### config.mk
export PLATFORM = asap7
export DESIGN_NAME = accu_run_top
export DESIGN_NICKNAME = d
export VERILOG_FILES = /design/src/rtl/accu_pkg.sv /design/src/rtl/press_qualifier.sv /design/src/rtl/accu_run_top.sv
export SDC_FILE = /design/constraint.sdc
export NUM_CORES = 1
export LEC_CHECK = 0
export ABC_AREA = 1
export BUFFER_PORTS_ARGS = -buffer_cell BUFx2_ASAP7_75t_R
export CAP_MARGIN = 20
export CORE_UTILIZATION = 58
export CORNER = TC
export CTS_CLUSTER_DIAMETER = 40
export DETAILED_ROUTE_END_ITERATION = 7
export HOLD_SLACK_MARGIN = 6.0
export PLACE_DENSITY = 0.84
export SLEW_MARGIN = 15
export SYNTH_ARGS = -nofsm -noshare
export SYNTH_HDL_FRONTEND = slang
export SYNTH_SLANG_ARGS = --single-unit
export TNS_END_PERCENT = 30
### constraint.sdc
# times in ps, capacitances in fF
create_clock -name clk -period 310 [get_ports clk]
set_input_delay 0 -clock clk [delete_from_list [all_inputs] [get_ports clk]]
set_output_delay 0 -clock clk [all_outputs]
set_load 2 [all_outputs]
### src/rtl/accu_pkg.sv
// Shared definitions for the accumulator run detector.
//   state_t     : FSM state encoding shown on state_display
//   STATE_W     : width of the state encoding
//   NEXT_S_RST  : reset value of the synchronised press input. It resets high,
//                 so a button held through reset reads as still pressed.
package accu_pkg;

  localparam int STATE_W = 3;

  typedef enum logic [STATE_W-1:0] {
    IDLE = 3'd0,
    RUN  = 3'd1,
    HIT  = 3'd2,
    LOCK = 3'd4
  } state_t;

  localparam logic NEXT_S_RST = 1'b1;

endpackage

### src/rtl/press_qualifier.sv
// Press qualifier: turns a raw button into a single-cycle accept pulse.
//   clk, reset : system clock, synchronous active-high reset
//   next       : raw button input (asynchronous)
//   in         : raw data bit (asynchronous)
//   accept     : one-cycle pulse, once per qualified high period
//   sample_bit : synchronised data bit to be used with accept
//   next_s     : synchronised button level (used by the FSM to leave LOCK)
module press_qualifier
  import accu_pkg::*;
#(
  parameter int DEB_CYCLES = 2
) (
  input  logic clk,
  input  logic reset,
  input  logic next,
  input  logic in,
  output logic accept,
  output logic sample_bit,
  output logic next_s
);

  localparam int HI_W = $clog2(DEB_CYCLES + 1);
  localparam logic [HI_W-1:0] HI_MAX = HI_W'(DEB_CYCLES);
  localparam logic [HI_W-1:0] HI_ARM = HI_W'(DEB_CYCLES - 1);

  logic            next_s_reg;
  logic            in_s_reg;
  logic [HI_W-1:0] hi_cnt_reg;
  logic            armed_reg;

  always_ff @(posedge clk) begin
    if (reset) begin
      next_s_reg <= NEXT_S_RST;
      in_s_reg   <= 1'b0;
      hi_cnt_reg <= '0;
      armed_reg  <= 1'b0;
    end else begin
      next_s_reg <= next;
      in_s_reg   <= in;
      if (!next_s_reg) begin
        hi_cnt_reg <= '0;
        armed_reg  <= 1'b1;
      end else if (hi_cnt_reg != HI_MAX) begin
        // Saturating at DEB_CYCLES means the HI_ARM value is passed exactly
        // once per high period, giving a single accept however long the hold.
        hi_cnt_reg <= hi_cnt_reg + 1'b1;
      end
    end
  end

  // armed stays low after reset until a release is seen, so a button held
  // through reset cannot be accepted.
  assign accept     = next_s_reg && (hi_cnt_reg == HI_ARM) && armed_reg;
  assign sample_bit = in_s_reg;
  assign next_s     = next_s_reg;

endmodule

### src/rtl/accu_run_top.sv
// Serial run detector: counts consecutive ones on accepted presses and
// reports a hit when the run reaches RUN_LEN.
//   clk, reset    : system clock, synchronous active-high reset
//   next, in      : raw button and data bit
//   mode          : 0 = non-overlapping, 1 = overlapping (sampled on accept)
//   out           : registered, high while in HIT
//   state_display : FSM state encoding
//   run_cnt       : current run length
//   hit_count     : number of hits, wraps
module accu_run_top
  import accu_pkg::*;
#(
  parameter int RUN_LEN    = 3,
  parameter int RUN_W      = 4,
  parameter int DEB_CYCLES = 2,
  parameter int CNT_W      = 8
) (
  input  logic               clk,
  input  logic               reset,
  input  logic               next,
  input  logic               in,
  input  logic               mode,
  output logic               out,
  output logic [STATE_W-1:0] state_display,
  output logic [RUN_W-1:0]   run_cnt,
  output logic [CNT_W-1:0]   hit_count
);

  localparam logic [RUN_W-1:0] RUN_MAX = RUN_W'(RUN_LEN);

  logic accept;
  logic sample_bit;
  logic next_s;

  state_t           state_reg, state_next;
  logic [RUN_W-1:0] run_reg, run_next;
  logic [CNT_W-1:0] hit_reg, hit_next;
  logic             out_reg;

  press_qualifier #(
    .DEB_CYCLES(DEB_CYCLES)
  ) u_press_qualifier (
    .clk       (clk),
    .reset     (reset),
    .next      (next),
    .in        (in),
    .accept    (accept),
    .sample_bit(sample_bit),
    .next_s    (next_s)
  );

  always_comb begin
    state_next = state_reg;
    run_next   = run_reg;
    hit_next   = hit_reg;
    if (state_reg == LOCK) begin
      if (!next_s) begin
        state_next = IDLE;
      end
    end else if (accept) begin
      if (!sample_bit) begin
        run_next   = '0;
        state_next = IDLE;
      end else if (run_reg >= RUN_MAX - 1'b1) begin
        // min(run+1, RUN_LEN) == RUN_LEN; in overlapping mode the run stays
        // full so every further one is another hit.
        run_next   = mode ? RUN_MAX : '0;
        hit_next   = hit_reg + 1'b1;
        state_next = HIT;
      end else begin
        run_next   = run_reg + 1'b1;
        state_next = RUN;
      end
    end
  end

  always_ff @(posedge clk) begin
    if (reset) begin
      state_reg <= LOCK;
      run_reg   <= '0;
      hit_reg   <= '0;
      out_reg   <= 1'b0;
    end else begin
      state_reg <= state_next;
      run_reg   <= run_next;
      hit_reg   <= hit_next;
      out_reg   <= (state_next == HIT);
    end
  end

  assign out           = out_reg;
  assign state_display = state_reg;
  assign run_cnt       = run_reg;
  assign hit_count     = hit_reg;

endmodule

==> impl_summary.log, run 1 <==
INFO  metric max_cap_viol_count = 0
INFO  metric critical_path.cell_chain = NAND2x1, NOR2x2, NOR3x2, AND3x4, NOR2x2, NOR2x2
INFO  metric fmaxAchievable = 4.38 GHz
INFO  metric fin_worst_hold_slack = 18.4 ps
INFO  metric critPathTopFamily = simple AND/OR/NAND/NOR gates
INFO  metric routed_wirelength = 225 microns
INFO  metric route.detailed.wl_per_inst = 1.34 microns
INFO  metric die_height = 6.89 microns
INFO  metric synth-seq-cells = 19
INFO  metric worstHoldPathCells = 5
INFO  metric fp.dieW = 6.89 microns
INFO  metric yosys_warnings = 1
INFO  metric pin_count = 21
INFO  metric start_util = 62.1%
INFO  metric layout.area.seq = 5.54 sq um
INFO  metric fraction_of_the_mapped_netlist_area_in_compound_gates = 14.1%
INFO  metric outcome = completed
INFO  metric worst_path_max_stage_delay = 69 ps
INFO  metric timing_hold_violations_final = 0
INFO  metric cellPowerDensity = 7930 nW/um^2
INFO  metric timing.critical_path.fanout_max = 9
INFO  metric end_point_of_the_worst_hold_path = run_cnt[1]$_SDFFE_PP0P_
INFO  metric cell_with_the_largest_stage_delay_on_the_worst_path = DFFHQNx1
INFO  metric worst_ep_arrival_time = 264 ps
INFO  metric dp_worst_setup_slack = 82.6 ps
INFO  metric finalWeightedCongestion = 0.482
INFO  metric io_buffer_count = 18
INFO  metric postSynthAreaPerCell = 0.133 sq um
INFO  metric grt_first_pass_wirelength = 388 microns
INFO  metric overall_routing_resource_usage = 6.38%
INFO  metric yosysUniqueCellTypes = 25
INFO  metric num-nets-final = 140
INFO  metric setup.worst_path.start = state_display[0]$_SDFF_PP0_
INFO  metric synth_ff_type = DFFHQNx1
INFO  metric clock_tree.root_cell = BUFx2
INFO  metric largest_reg_flops = 8
INFO  metric worstReg2RegEnd = hit_count[6]$_SDFFE_PP0P_
INFO  metric synth_xor_area_share = 0%
INFO  metric grt_setup_unrepaired = false
INFO  metric min-delay-path-class = in -> reg
INFO  metric layout.filler_cells = 109
INFO  metric via_count_of_the_first_global_routing_pass = 938
INFO  metric grt.overflow.total = 0
INFO  metric core = 22.3 sq um
INFO  metric multi_input_comb_area = 6.98 sq um
INFO  metric yosysMostFrequentCell = DFFHQNx1
INFO  metric utilization = 76.8%
INFO  metric cts_inserted_buffers = 3
INFO  metric max_slew_margin = 70.6%
INFO  metric post_cts_resize_count = 0
INFO  metric syn_to_final_growth = 23.7%
INFO  metric yosys.area.top_type_share = 40.0%
INFO  metric setup.worst_path.end_class = flip-flop
INFO  metric cts_num_sinks = 19
INFO  metric synthTopCellsByArea = DFFHQNx1, NOR2x2, INVx1
INFO  metric post-route-worst-setup-slack = 81.6 ps
INFO  metric dpl.cell_count = 153
INFO  metric maxSlewViolCount = 0
INFO  metric detailedPlacementHpwl = 178 microns
INFO  metric tightestPinTransition = 94.0 ps
INFO  metric dr_total_vias = 889
INFO  metric p_leak = 0.0154 uW
INFO  metric post_synth_and_or_nand_nor_area_fraction = 36.3%
INFO  metric dominant_combinational_cell_family_by_area_after_synthesis = simple AND/OR/NAND/NOR gates
INFO  metric via_per_inst = 5.29
INFO  metric postSynth.asyncResetShare = 0%
INFO  metric post_synthesis_share_of_cell_area_spent_on_full_adders_half_adders_and_majority_gates = 0%
INFO  metric r2r.worst_path.cells = 6
INFO  metric rows = 17
INFO  metric worst_skew_pair.late_latency = 48 ps
INFO  metric cts_tree = done
INFO  metric final.setup.tns = 0 ps
INFO  metric ff2ff_setup_slack = 82 ps
INFO  metric ir_worst_vdd = 3850 uV
INFO  metric fp.dieArea = 47.4 sq um
INFO  metric post_syn_instances = 104
INFO  metric synthDominantAreaCellType = DFFHQNx1
INFO  metric worst_path_most_repeated_cell = NOR2x2
INFO  metric r2r_start = state_display[0]$_SDFF_PP0_
INFO  metric min_from = mode
INFO  metric timing_worst_setup_path_type = reg -> reg
INFO  metric timing.critical_path.from_type = flip-flop
INFO  metric h_tree_depth = 1
INFO  metric synthTopCellsByCount = DFFHQNx1, INVx1, NOR2x2
INFO  metric tmin_final = 228 ps
INFO  metric clock_tree.buffer_depth = 2
INFO  metric drive_above_1_share = 48.5%
INFO  metric finalSetupViolCount = 0
INFO  metric grt_start_max_net_pins = 13
INFO  metric critPathBufInv = 0
INFO  metric post_route_clock_period_utilization = 73.7%
INFO  metric clk_pin_slew_worst_paths = 36 ps
INFO  metric timing.clock.skew = 4.72 ps
INFO  metric drtPass1Iterations = 2
INFO  metric route.detailed.drc = 0
INFO  metric mappedNetlistArea = 13.9 sq um
INFO  metric postRouteAntennaNets = 0
INFO  metric hold_buffers = 11
INFO  metric critPathRequiredTime = 346 ps
INFO  metric post_layout_nonfiller_instances = 168
INFO  metric post_cts.repair.setup_buffers = 0
INFO  metric num_antenna_cells = 0
INFO  metric ys_seq_area_share = 40.0%
INFO  metric drt-initial-drc-count = 24
==> cells by family after synthesis <==
logic type	count (synthesis)
and+or+nand+nor	41
buffers and inverters	25
DFF	19
AOI/OAI and AO/OA	18
other	1
==> where the power goes <==
group / internal (uW) / leakage (uW) / switching (uW) / total [uW]
sequential: 73.8 / 0.00419 / 1.77 / 75.6
combinational: 6.32 / 0.0107 / 6.89 / 13.2
clock: 23.5 / 0.000512 / 23.5 / 47.0
==> final cells by class <==
| class | instances | share of cell area, % |
|---|---|---|
| multi-input combinational | 59 | 40.8 |
| tie | 2 | 0.511 |
| timing repair buffer | 29 | 12.3 |
| sequential | 19 | 32.3 |
| clock buffer | 4 | 2.47 |
| inverter | 21 | 5.79 |
| tap | 34 | 5.79 |
==> stage by stage <==
stage	total power [uW]	area, sq um
after floorplan	88.4	13.9
after global placement	89.7	15.9
after detailed placement	89.9	15.9
after CTS	136	17.1
after global routing	139	17.1
final	136	17.1
==> how the worst max path moves through the flow <==
stage	endpoint	depth (start not counted)
after CTS	hit_count[6]$_SDFFE_PP0P_	6
after floorplan	hit_count[6]$_SDFFE_PP0P_	6
final	hit_count[6]$_SDFFE_PP0P_	6
after global placement	hit_count[6]$_SDFFE_PP0P_	6
after detailed placement	hit_count[4]$_SDFFE_PP0P_	7
after global routing	hit_count[6]$_SDFFE_PP0P_	6
==> tightest hold or removal path: cells and delay by family <==
kind	cells	cell delay, ps
buffers and inverters	2	31
AO/OA/AOI/OAI	1	19
AND/OR/NAND/NOR	2	36
==> cell usage in the layout, fill, tap and decap left out <==
cell type	instances
TIELOx1	2
AND4x1	1
NOR3x1	1
AO21x1	7
NAND3x2	1
OA21x2	2
OR2x2	2
NAND2x2	4
DFFHQNx1	19
AOI21x1	2
AOI221x1	1
OA211x2	3
INVx1	18
NOR2x2	9
BUFx2	32
AND2x2	6
NOR2x1	6
INVx2	1
NAND3x1	1
OAI21x1	3
NAND2x1	5
BUFx10	1
INVx3	2
AND3x1	3
NOR3x2	1
AND3x4	1
==> routing by layer <==
layer | global-route usage [%] | share of wire [%] | vias to the layer above | wire length [microns]
M1 | - | - | 374 | -
M2 | 11.1 | 32 | 466 | 73
M3 | 14.1 | 55 | 36 | 124
M4 | 2.74 | 7.6 | 13 | 17
M5 | 3.06 | 4.0 | 0 | 9
M6 | 0 | 0 | 0 | 0
M7 | 0 | 0 | - | 0
Power figures use the tool's default switching activity.
==> run 2: changes to the inputs <==
Settings changed: CORE_UTILIZATION 58 to 54, PLACE_DENSITY 0.84 to 0.79.
Clock period 310 ps to 220 ps, I/O delays scaled along.
==> run 2 against run 1 <==
Net effect:
- clock skew shrank 0.063 ps
- clock power grew 40%
- clock-buffer cell count is the same
- utilization shrank 4.2 points
- hold slack lost 2.1 ps
- flip-flop and latch count is the same
- final area grew 3.5%
- total power grew 41%
- global-route usage shrank 0.68 points
- via count shrank 1.8%
- maximum frequency grew 6.2%
==> impl_summary.log, run 2 (synthesis gave the netlist of run 1 again) <==
INFO  metric setup.worst_path.end_class = flip-flop
INFO  metric cellPowerDensity = 10800 nW/um^2 (+36%)
INFO  metric grt_setup_unrepaired = true
INFO  metric detailedPlacementHpwl = 158 microns (-11%)
INFO  metric route.detailed.wl_per_inst = 1.21 microns (-10%)
INFO  metric drt-initial-drc-count = 7 (-71%)
INFO  metric maxSlewViolCount = 0 (unchanged)
INFO  metric min-delay-path-class = in -> reg
INFO  metric start_util = 56.8% (-5.3 points)
INFO  metric cts_num_sinks = 19 (unchanged)
INFO  metric cell_with_the_largest_stage_delay_on_the_worst_path = DFFHQNx1
INFO  metric fmaxAchievable = 4.65 GHz (+6.2%)
INFO  metric rows = 18 (+1)
INFO  metric drtPass1Iterations = 2 (unchanged)
INFO  metric cts_inserted_buffers = 3 (unchanged)
INFO  metric layout.filler_cells = 125 (+15%)
INFO  metric critical_path.cell_chain = INVx3, NOR2x2, NAND2x2, NOR3x2, NAND3x2, OAI21x1, NOR2x2
INFO  metric most_used_cells_in_the_layout_excluding_fill_and_tap_cells = BUFx2, DFFHQNx1, INVx1
INFO  metric timing.clock.skew = 4.66 ps (-0.0632 ps)
INFO  metric worst_ep_arrival_time = 252 ps (-12 ps)
INFO  metric utilization = 72.6% (-4.2 points)
INFO  metric syn_to_final_growth = 28.0%
INFO  metric max_slew_margin = 71.5% (+0.92 points)
INFO  metric tightestPinTransition = 91.1 ps (-2.93 ps)
INFO  metric ir_worst_vdd = 4950 uV (+29%)
INFO  metric die_height = 7.06 microns (+2.6%)
INFO  metric r2r.worst_path.cells = 7 (+1)
INFO  metric multi_input_comb_area = 7.14 sq um (+2.3%)
INFO  metric tmin_final = 215 ps (-13.3 ps)
INFO  metric post_route_clock_period_utilization = 97.7% (+24 points)
INFO  metric final.setup.tns = 0 ps (unchanged)
INFO  metric worst_skew_pair.late_latency = 47 ps (about the same)
INFO  metric finalSetupViolCount = 0 (unchanged)
INFO  metric largest_reg_flops = 8 (unchanged)
INFO  metric num-nets-final = 145 (+3.6%)
INFO  metric grt_first_pass_wirelength = 365 microns (-5.9%)
INFO  metric grt.overflow.total = 0 (unchanged)
INFO  metric postRouteAntennaNets = 0 (unchanged)
INFO  metric worst_path_max_stage_delay = 65 ps (-4 ps)
INFO  metric fp.dieW = 7.06 microns (+2.6%)
INFO  metric routed_wirelength = 211 microns (-6.2%)
INFO  metric timing.critical_path.from_type = flip-flop
INFO  metric fp.dieArea = 49.9 sq um (+5.2%)
INFO  metric core = 24.4 sq um (+9.4%)
INFO  metric h_tree_depth = 1 (unchanged)
INFO  metric layout.area.seq = 5.54 sq um (unchanged)
INFO  metric mostFrequentLayoutCell = BUFx2
INFO  metric timing.critical_path.fanout_max = 5 (-4)
INFO  metric cts_tree = done
INFO  metric finalWeightedCongestion = 0.503 (+4.4%)
INFO  metric clk_pin_slew_worst_paths = 36 ps (about the same)
INFO  metric via_per_inst = 4.99 (-5.7%)
INFO  metric grt_start_max_net_pins = 13 (unchanged)
INFO  metric overall_routing_resource_usage = 5.70% (-0.68 points)
INFO  metric critPathRequiredTime = 257 ps (-89 ps)
INFO  metric route.detailed.drc = 0 (unchanged)
INFO  metric timing_hold_violations_final = 0 (unchanged)
INFO  metric dr_total_vias = 873 (-1.8%)
INFO  metric p_leak = 0.0163 uW (+5.9%)
INFO  metric worst_path_most_repeated_cell = NOR2x2
INFO  metric io_buffer_count = 18 (unchanged)
INFO  metric num_antenna_cells = 0 (unchanged)
INFO  metric outcome = completed
INFO  metric max_cap_viol_count = 0 (unchanged)
INFO  metric timing_worst_setup_path_type = reg -> reg
INFO  metric via_count_of_the_first_global_routing_pass = 925 (-1.4%)
INFO  metric clock_tree.root_cell = BUFx2
INFO  metric pin_count = 21 (unchanged)
INFO  metric worstHoldPathCells = 5 (unchanged)
INFO  metric clock_tree.buffer_depth = 2 (unchanged)
INFO  metric drive_above_1_share = 50.4% (+1.9 points)
-- run 2: cell count changes in the layout (fill, tap and decap cells not counted), sizes merged --
| cell | previous run | this run |
|---|---|---|
| NOR3 | 2 | 3 |
| BUF | 33 | 37 |
-- run 2: cell type report --
| type | instances | share of cell area (%) |
|---|---|---|
| tie | 2 | 0.493 |
| clock buffer | 4 | 2.38 |
| tap | 36 | 5.92 |
| sequential | 19 | 31.2 |
| timing repair buffer | 33 | 14.0 |
| inverter | 21 | 5.67 |
| multi-input combinational | 60 | 40.3 |
-- run 2: report_power, final --
part | total (uW) | internal (uW) | switching (uW) | leakage (uW)
sequential | 106 | 104 | 2.35 | 0.00419
clock | 65.7 | 33.1 | 32.6 | 0.000512
combinational | 19.8 | 9.29 | 10.4 | 0.0116
-- run 2: worst paths after layout --
kind,startpoint,to,slack [ps]
setup / recovery,u_press_qualifier.hi_cnt_reg[1]$_SDFFE_PP0P_,hit_count[7]$_SDFFE_PP0P_,5
hold / removal,reset,hit_count[4]$_SDFFE_PP0P_,16
setup reg to reg,u_press_qualifier.hi_cnt_reg[1]$_SDFFE_PP0P_,hit_count[7]$_SDFFE_PP0P_,5
hold reg to reg,u_press_qualifier.hi_cnt_reg[1]$_SDFFE_PP0P_,u_press_qualifier.hi_cnt_reg[0]$_SDFFE_PP0P_,64
-- run 2: through the flow --
| step | setup slack, ps | power [uW] | hold slack (ps) | cells | instance area [sq um] |
|---|---|---|---|---|---|
| after floorplan | 4.51 | 125 | -2.59 | 105 | 13.9 |
| after detailed placement | 1.76 | 127 | 24.4 | 160 | 16.4 |
| after global routing | -3.02 | 196 | 18.4 | 175 | 17.7 |
| after CTS | 1.06 | 192 | 17.6 | 174 | 17.6 |
| after global placement | 5.38 | 127 | 24.4 | 160 | 16.4 |
| final | 4.98 | 192 | 16.3 | 175 | 17.7 |
-- run 2: timing repair --
item	CTS	global route
endpoints found under the setup margin	0	7
endpoints found under the hold margin	8	0
gates resized for setup	0	1
setup buffers	0	0
hold buffers	10	0
-- run 2: layer usage --
layer  share of wire [%]  vias to the layer above  track usage (%)  wire, microns
M1                     -                      386                -              -
M2                    37                      433             11.3             79
M3                    50                       40             11.7            106
M4                   8.1                       14             2.50             17
M5                   3.8                        0             2.39              8
M6                     0                        0                0              0
M7                     0                        -                0              0
-- run 2: critical path: cells and delay by family, from the launching register on --
family	cells	cell delay [ps]
and+or+nand+nor	5	107
AOI/OAI and AO/OA	1	17
DFF	1	65
buffers and inverters	1	15
==> run 3: changes to the inputs <==
Settings changed: CORE_UTILIZATION 54 to 40, PLACE_DENSITY 0.79 to not set.
==> run 3 against run 2 <==
Net effect:
- final area is 0.25% higher
- sequential share of layout area is 0.077 points lower
- global-route usage fell by 0.95 points
- flip-flop and latch count stayed put
- die area grew 25%
- register-to-register slack worse by 2 ps
- via count increased by 3.9%
- combinational power is 2% lower
- non-clock buffer count unchanged
- total power down 8.7%
- critical endpoint is now run_cnt[1]$_SDFFE_PP0P_
- largest cell class unchanged
==> impl_summary.log, run 3 (synthesis gave the netlist of run 1 again) <==
INFO  metric outcome = completed
INFO  metric worstReg2RegEnd = run_cnt[1]$_SDFFE_PP0P_
INFO  metric fmaxAchievable = 4.62 GHz (-0.71%)
INFO  metric r2r.worst_path.cells = 7 (unchanged)
INFO  metric routed_wirelength = 216 microns (+2.4%)
INFO  metric route.detailed.drc = 0 (unchanged)
INFO  metric cellPowerDensity = 9860 nW/um^2 (-8.9%)
INFO  metric io_buffer_count = 18 (unchanged)
INFO  metric die_height = 7.88 microns (+12%)
INFO  metric largest_reg_flops = 8 (unchanged)
INFO  metric core = 33.1 sq um (+35%)
INFO  metric finalSetupViolCount = 0 (unchanged)
INFO  metric ir_worst_vdd = 5830 uV (+18%)
INFO  metric timing.clock.skew = 3.30 ps (-1.36 ps)
INFO  metric rows = 21 (+3)
INFO  metric clock_tree.root_cell = BUFx2
INFO  metric detailedPlacementHpwl = 169 microns (+6.6%)
INFO  metric route.detailed.wl_per_inst = 1.19 microns (-1.0%)
INFO  metric most_used_cells_in_the_layout_excluding_fill_and_tap_cells = BUFx2, DFFHQNx1, INVx1
INFO  metric post_layout_nonfiller_instances = 181 (+3.4%)
INFO  metric tightestPinTransition = 93.7 ps (+2.59 ps)
INFO  metric detail_route.wirelength.m2 = 82 microns (+3.8%)
INFO  metric postRouteAntennaNets = 0 (unchanged)
INFO  metric mostFrequentLayoutCell = BUFx2
INFO  metric start_util = 41.9% (-15 points)
INFO  metric drt-initial-drc-count = 19 (+12)
INFO  metric timing_hold_violations_final = 0 (unchanged)
INFO  metric ff2ff_setup_slack = 3 ps (-2 ps)
INFO  metric max_slew_margin = 70.7% (-0.81 points)
INFO  metric grt_first_pass_wirelength = 363 microns (-0.55%)
INFO  metric min-delay-path-class = in -> reg
INFO  metric cts_inserted_buffers = 3 (unchanged)
INFO  metric timing.critical_path.from_type = flip-flop
INFO  metric fp.dieArea = 62.2 sq um (+25%)
INFO  metric setup.worst_path.start = u_press_qualifier.hi_cnt_reg[1]$_SDFFE_PP0P_
INFO  metric overall_routing_resource_usage = 4.75% (-0.95 points)
INFO  metric cts_num_sinks = 19 (unchanged)
INFO  metric critical_path.endpoint = run_cnt[1]$_SDFFE_PP0P_
INFO  metric tmin_final = 217 ps (+1.55 ps)
INFO  metric clock_tree.buffer_depth = 2 (unchanged)
INFO  metric timing.critical_path.fanout_max = 6 (+1)
INFO  metric worst_ep_arrival_time = 250 ps (-2 ps)
INFO  metric post_cts.repair.setup_buffers = 0 (unchanged)
INFO  metric finalWeightedCongestion = 0.458 (-8.9%)
INFO  metric fp.dieW = 7.88 microns (+12%)
INFO  metric h_tree_depth = 1 (unchanged)
INFO  metric post_route_clock_period_utilization = 98.4% (+0.70 points)
INFO  metric utilization = 53.7% (-19 points)
INFO  metric timing_worst_setup_path_type = reg -> reg
INFO  metric r2r_start = u_press_qualifier.hi_cnt_reg[1]$_SDFFE_PP0P_
INFO  metric drtPass1Iterations = 2 (unchanged)
INFO  metric syn_to_final_growth = 28.3%
INFO  metric drive_above_1_share = 50.4% (unchanged)
INFO  metric num-nets-final = 145 (unchanged)
INFO  metric wl_m4 = 14 microns (-18%)
INFO  metric wl_m3 = 105 microns (-0.94%)
INFO  metric grt_start_max_net_pins = 13 (unchanged)
INFO  metric setup.worst_path.end_class = flip-flop
INFO  metric max_cap_viol_count = 0 (unchanged)
INFO  metric num_antenna_cells = 0 (unchanged)
INFO  metric cts_tree = done
INFO  metric maxSlewViolCount = 0 (unchanged)
INFO  metric worst_skew_pair.late_latency = 45 ps (-2 ps)
INFO  metric pin_count = 21 (unchanged)
INFO  metric grt_setup_unrepaired = true
INFO  metric clk_pin_slew_worst_paths = 32 ps (-4 ps)
INFO  metric grt.overflow.total = 0 (unchanged)
INFO  metric dr_total_vias = 907 (+3.9%)
INFO  metric critPathRequiredTime = 253 ps (-4 ps)
INFO  metric p_leak = 0.0161 uW (-1.0%)
INFO  metric via_count_of_the_first_global_routing_pass = 927 (+0.22%)
INFO  metric dpl.cell_count = 166 (+3.8%)
INFO  metric via_per_inst = 5.01 (+0.45%)
## run 3: critical path: stages (launching register included)
cell      delay, ps
DFFHQNx1         65
INVx3            15
NOR2x2           14
NAND2x2          24
INVx2            16
NAND2x2          23
AO21x1           21
AND3x1           24
## run 3: cell type report
type                    instances  area (sq um)
flip-flops and latches         19          5.54
multi-input cells              60          7.14
well taps                      42          1.22
fillers                       204          15.3
repair buffers                 33          2.48
tie cells                       2        0.0875
clock buffers                   4         0.292
inverters                      21          1.01
## run 3: per-stage QoR
stage | instance area, sq um | TNS [ps] | total power, uW | hold WS, ps | setup slack [ps]
finish | 17.8 | 0 | 175 | 18.9 | 3.43
global route | 17.8 | -29.9 | 181 | 19.2 | -7.55
CTS | 17.6 | 0 | 176 | 18.6 | 1.44
detailed placement | 16.6 | 0 | 127 | 25.0 | 1.61
global placement | 16.6 | 0 | 127 | 24.6 | 5.65
floorplan | 13.9 | 0 | 125 | -2.59 | 4.51
## run 3: routing by layer
| layer | GRT usage [%] | vias up | part of all wire, % |
|---|---|---|---|
| M1 | - | 386 | - |
| M2 | 9.06 | 479 | 38 |
| M3 | 9.47 | 27 | 49 |
| M4 | 2.22 | 15 | 6.5 |
| M5 | 2.67 | 0 | 5.6 |
| M6 | 0 | 0 | 0 |
| M7 | 0 | - | 0 |
## run 3: worst min path at each step
stage          start                                       to  slack [ps]  depth (start not counted)
2_1_floorplan  reset              state_display[1]$_SDFF_PP0_          -3                          1
3_3_place_gp      in  u_press_qualifier.sample_bit$_SDFF_PP0_          25                          2
3_5_place_dp      in  u_press_qualifier.sample_bit$_SDFF_PP0_          25                          2
4_1_cts        reset                hit_count[4]$_SDFFE_PP0P_          19                          5
5_1_grt           in  u_press_qualifier.sample_bit$_SDFF_PP0_          19                          5
6_report       reset                hit_count[4]$_SDFFE_PP0P_          19                          5
## run 3: report_power, final
part / internal (uW) / switching [uW]
Clock: 18.6 / 30.7
Combinational: 9.13 / 10.3
Sequential: 104 / 2.40
Total: 132 / 43.4
## run 3: what timing repair did
action / 4_1_cts / 5_1_grt
hold buffers: 10 / 0
resized for setup: 0 / 1
endpoints found under the setup margin: 0 / 8
hold endpoints to repair: 8 / 0
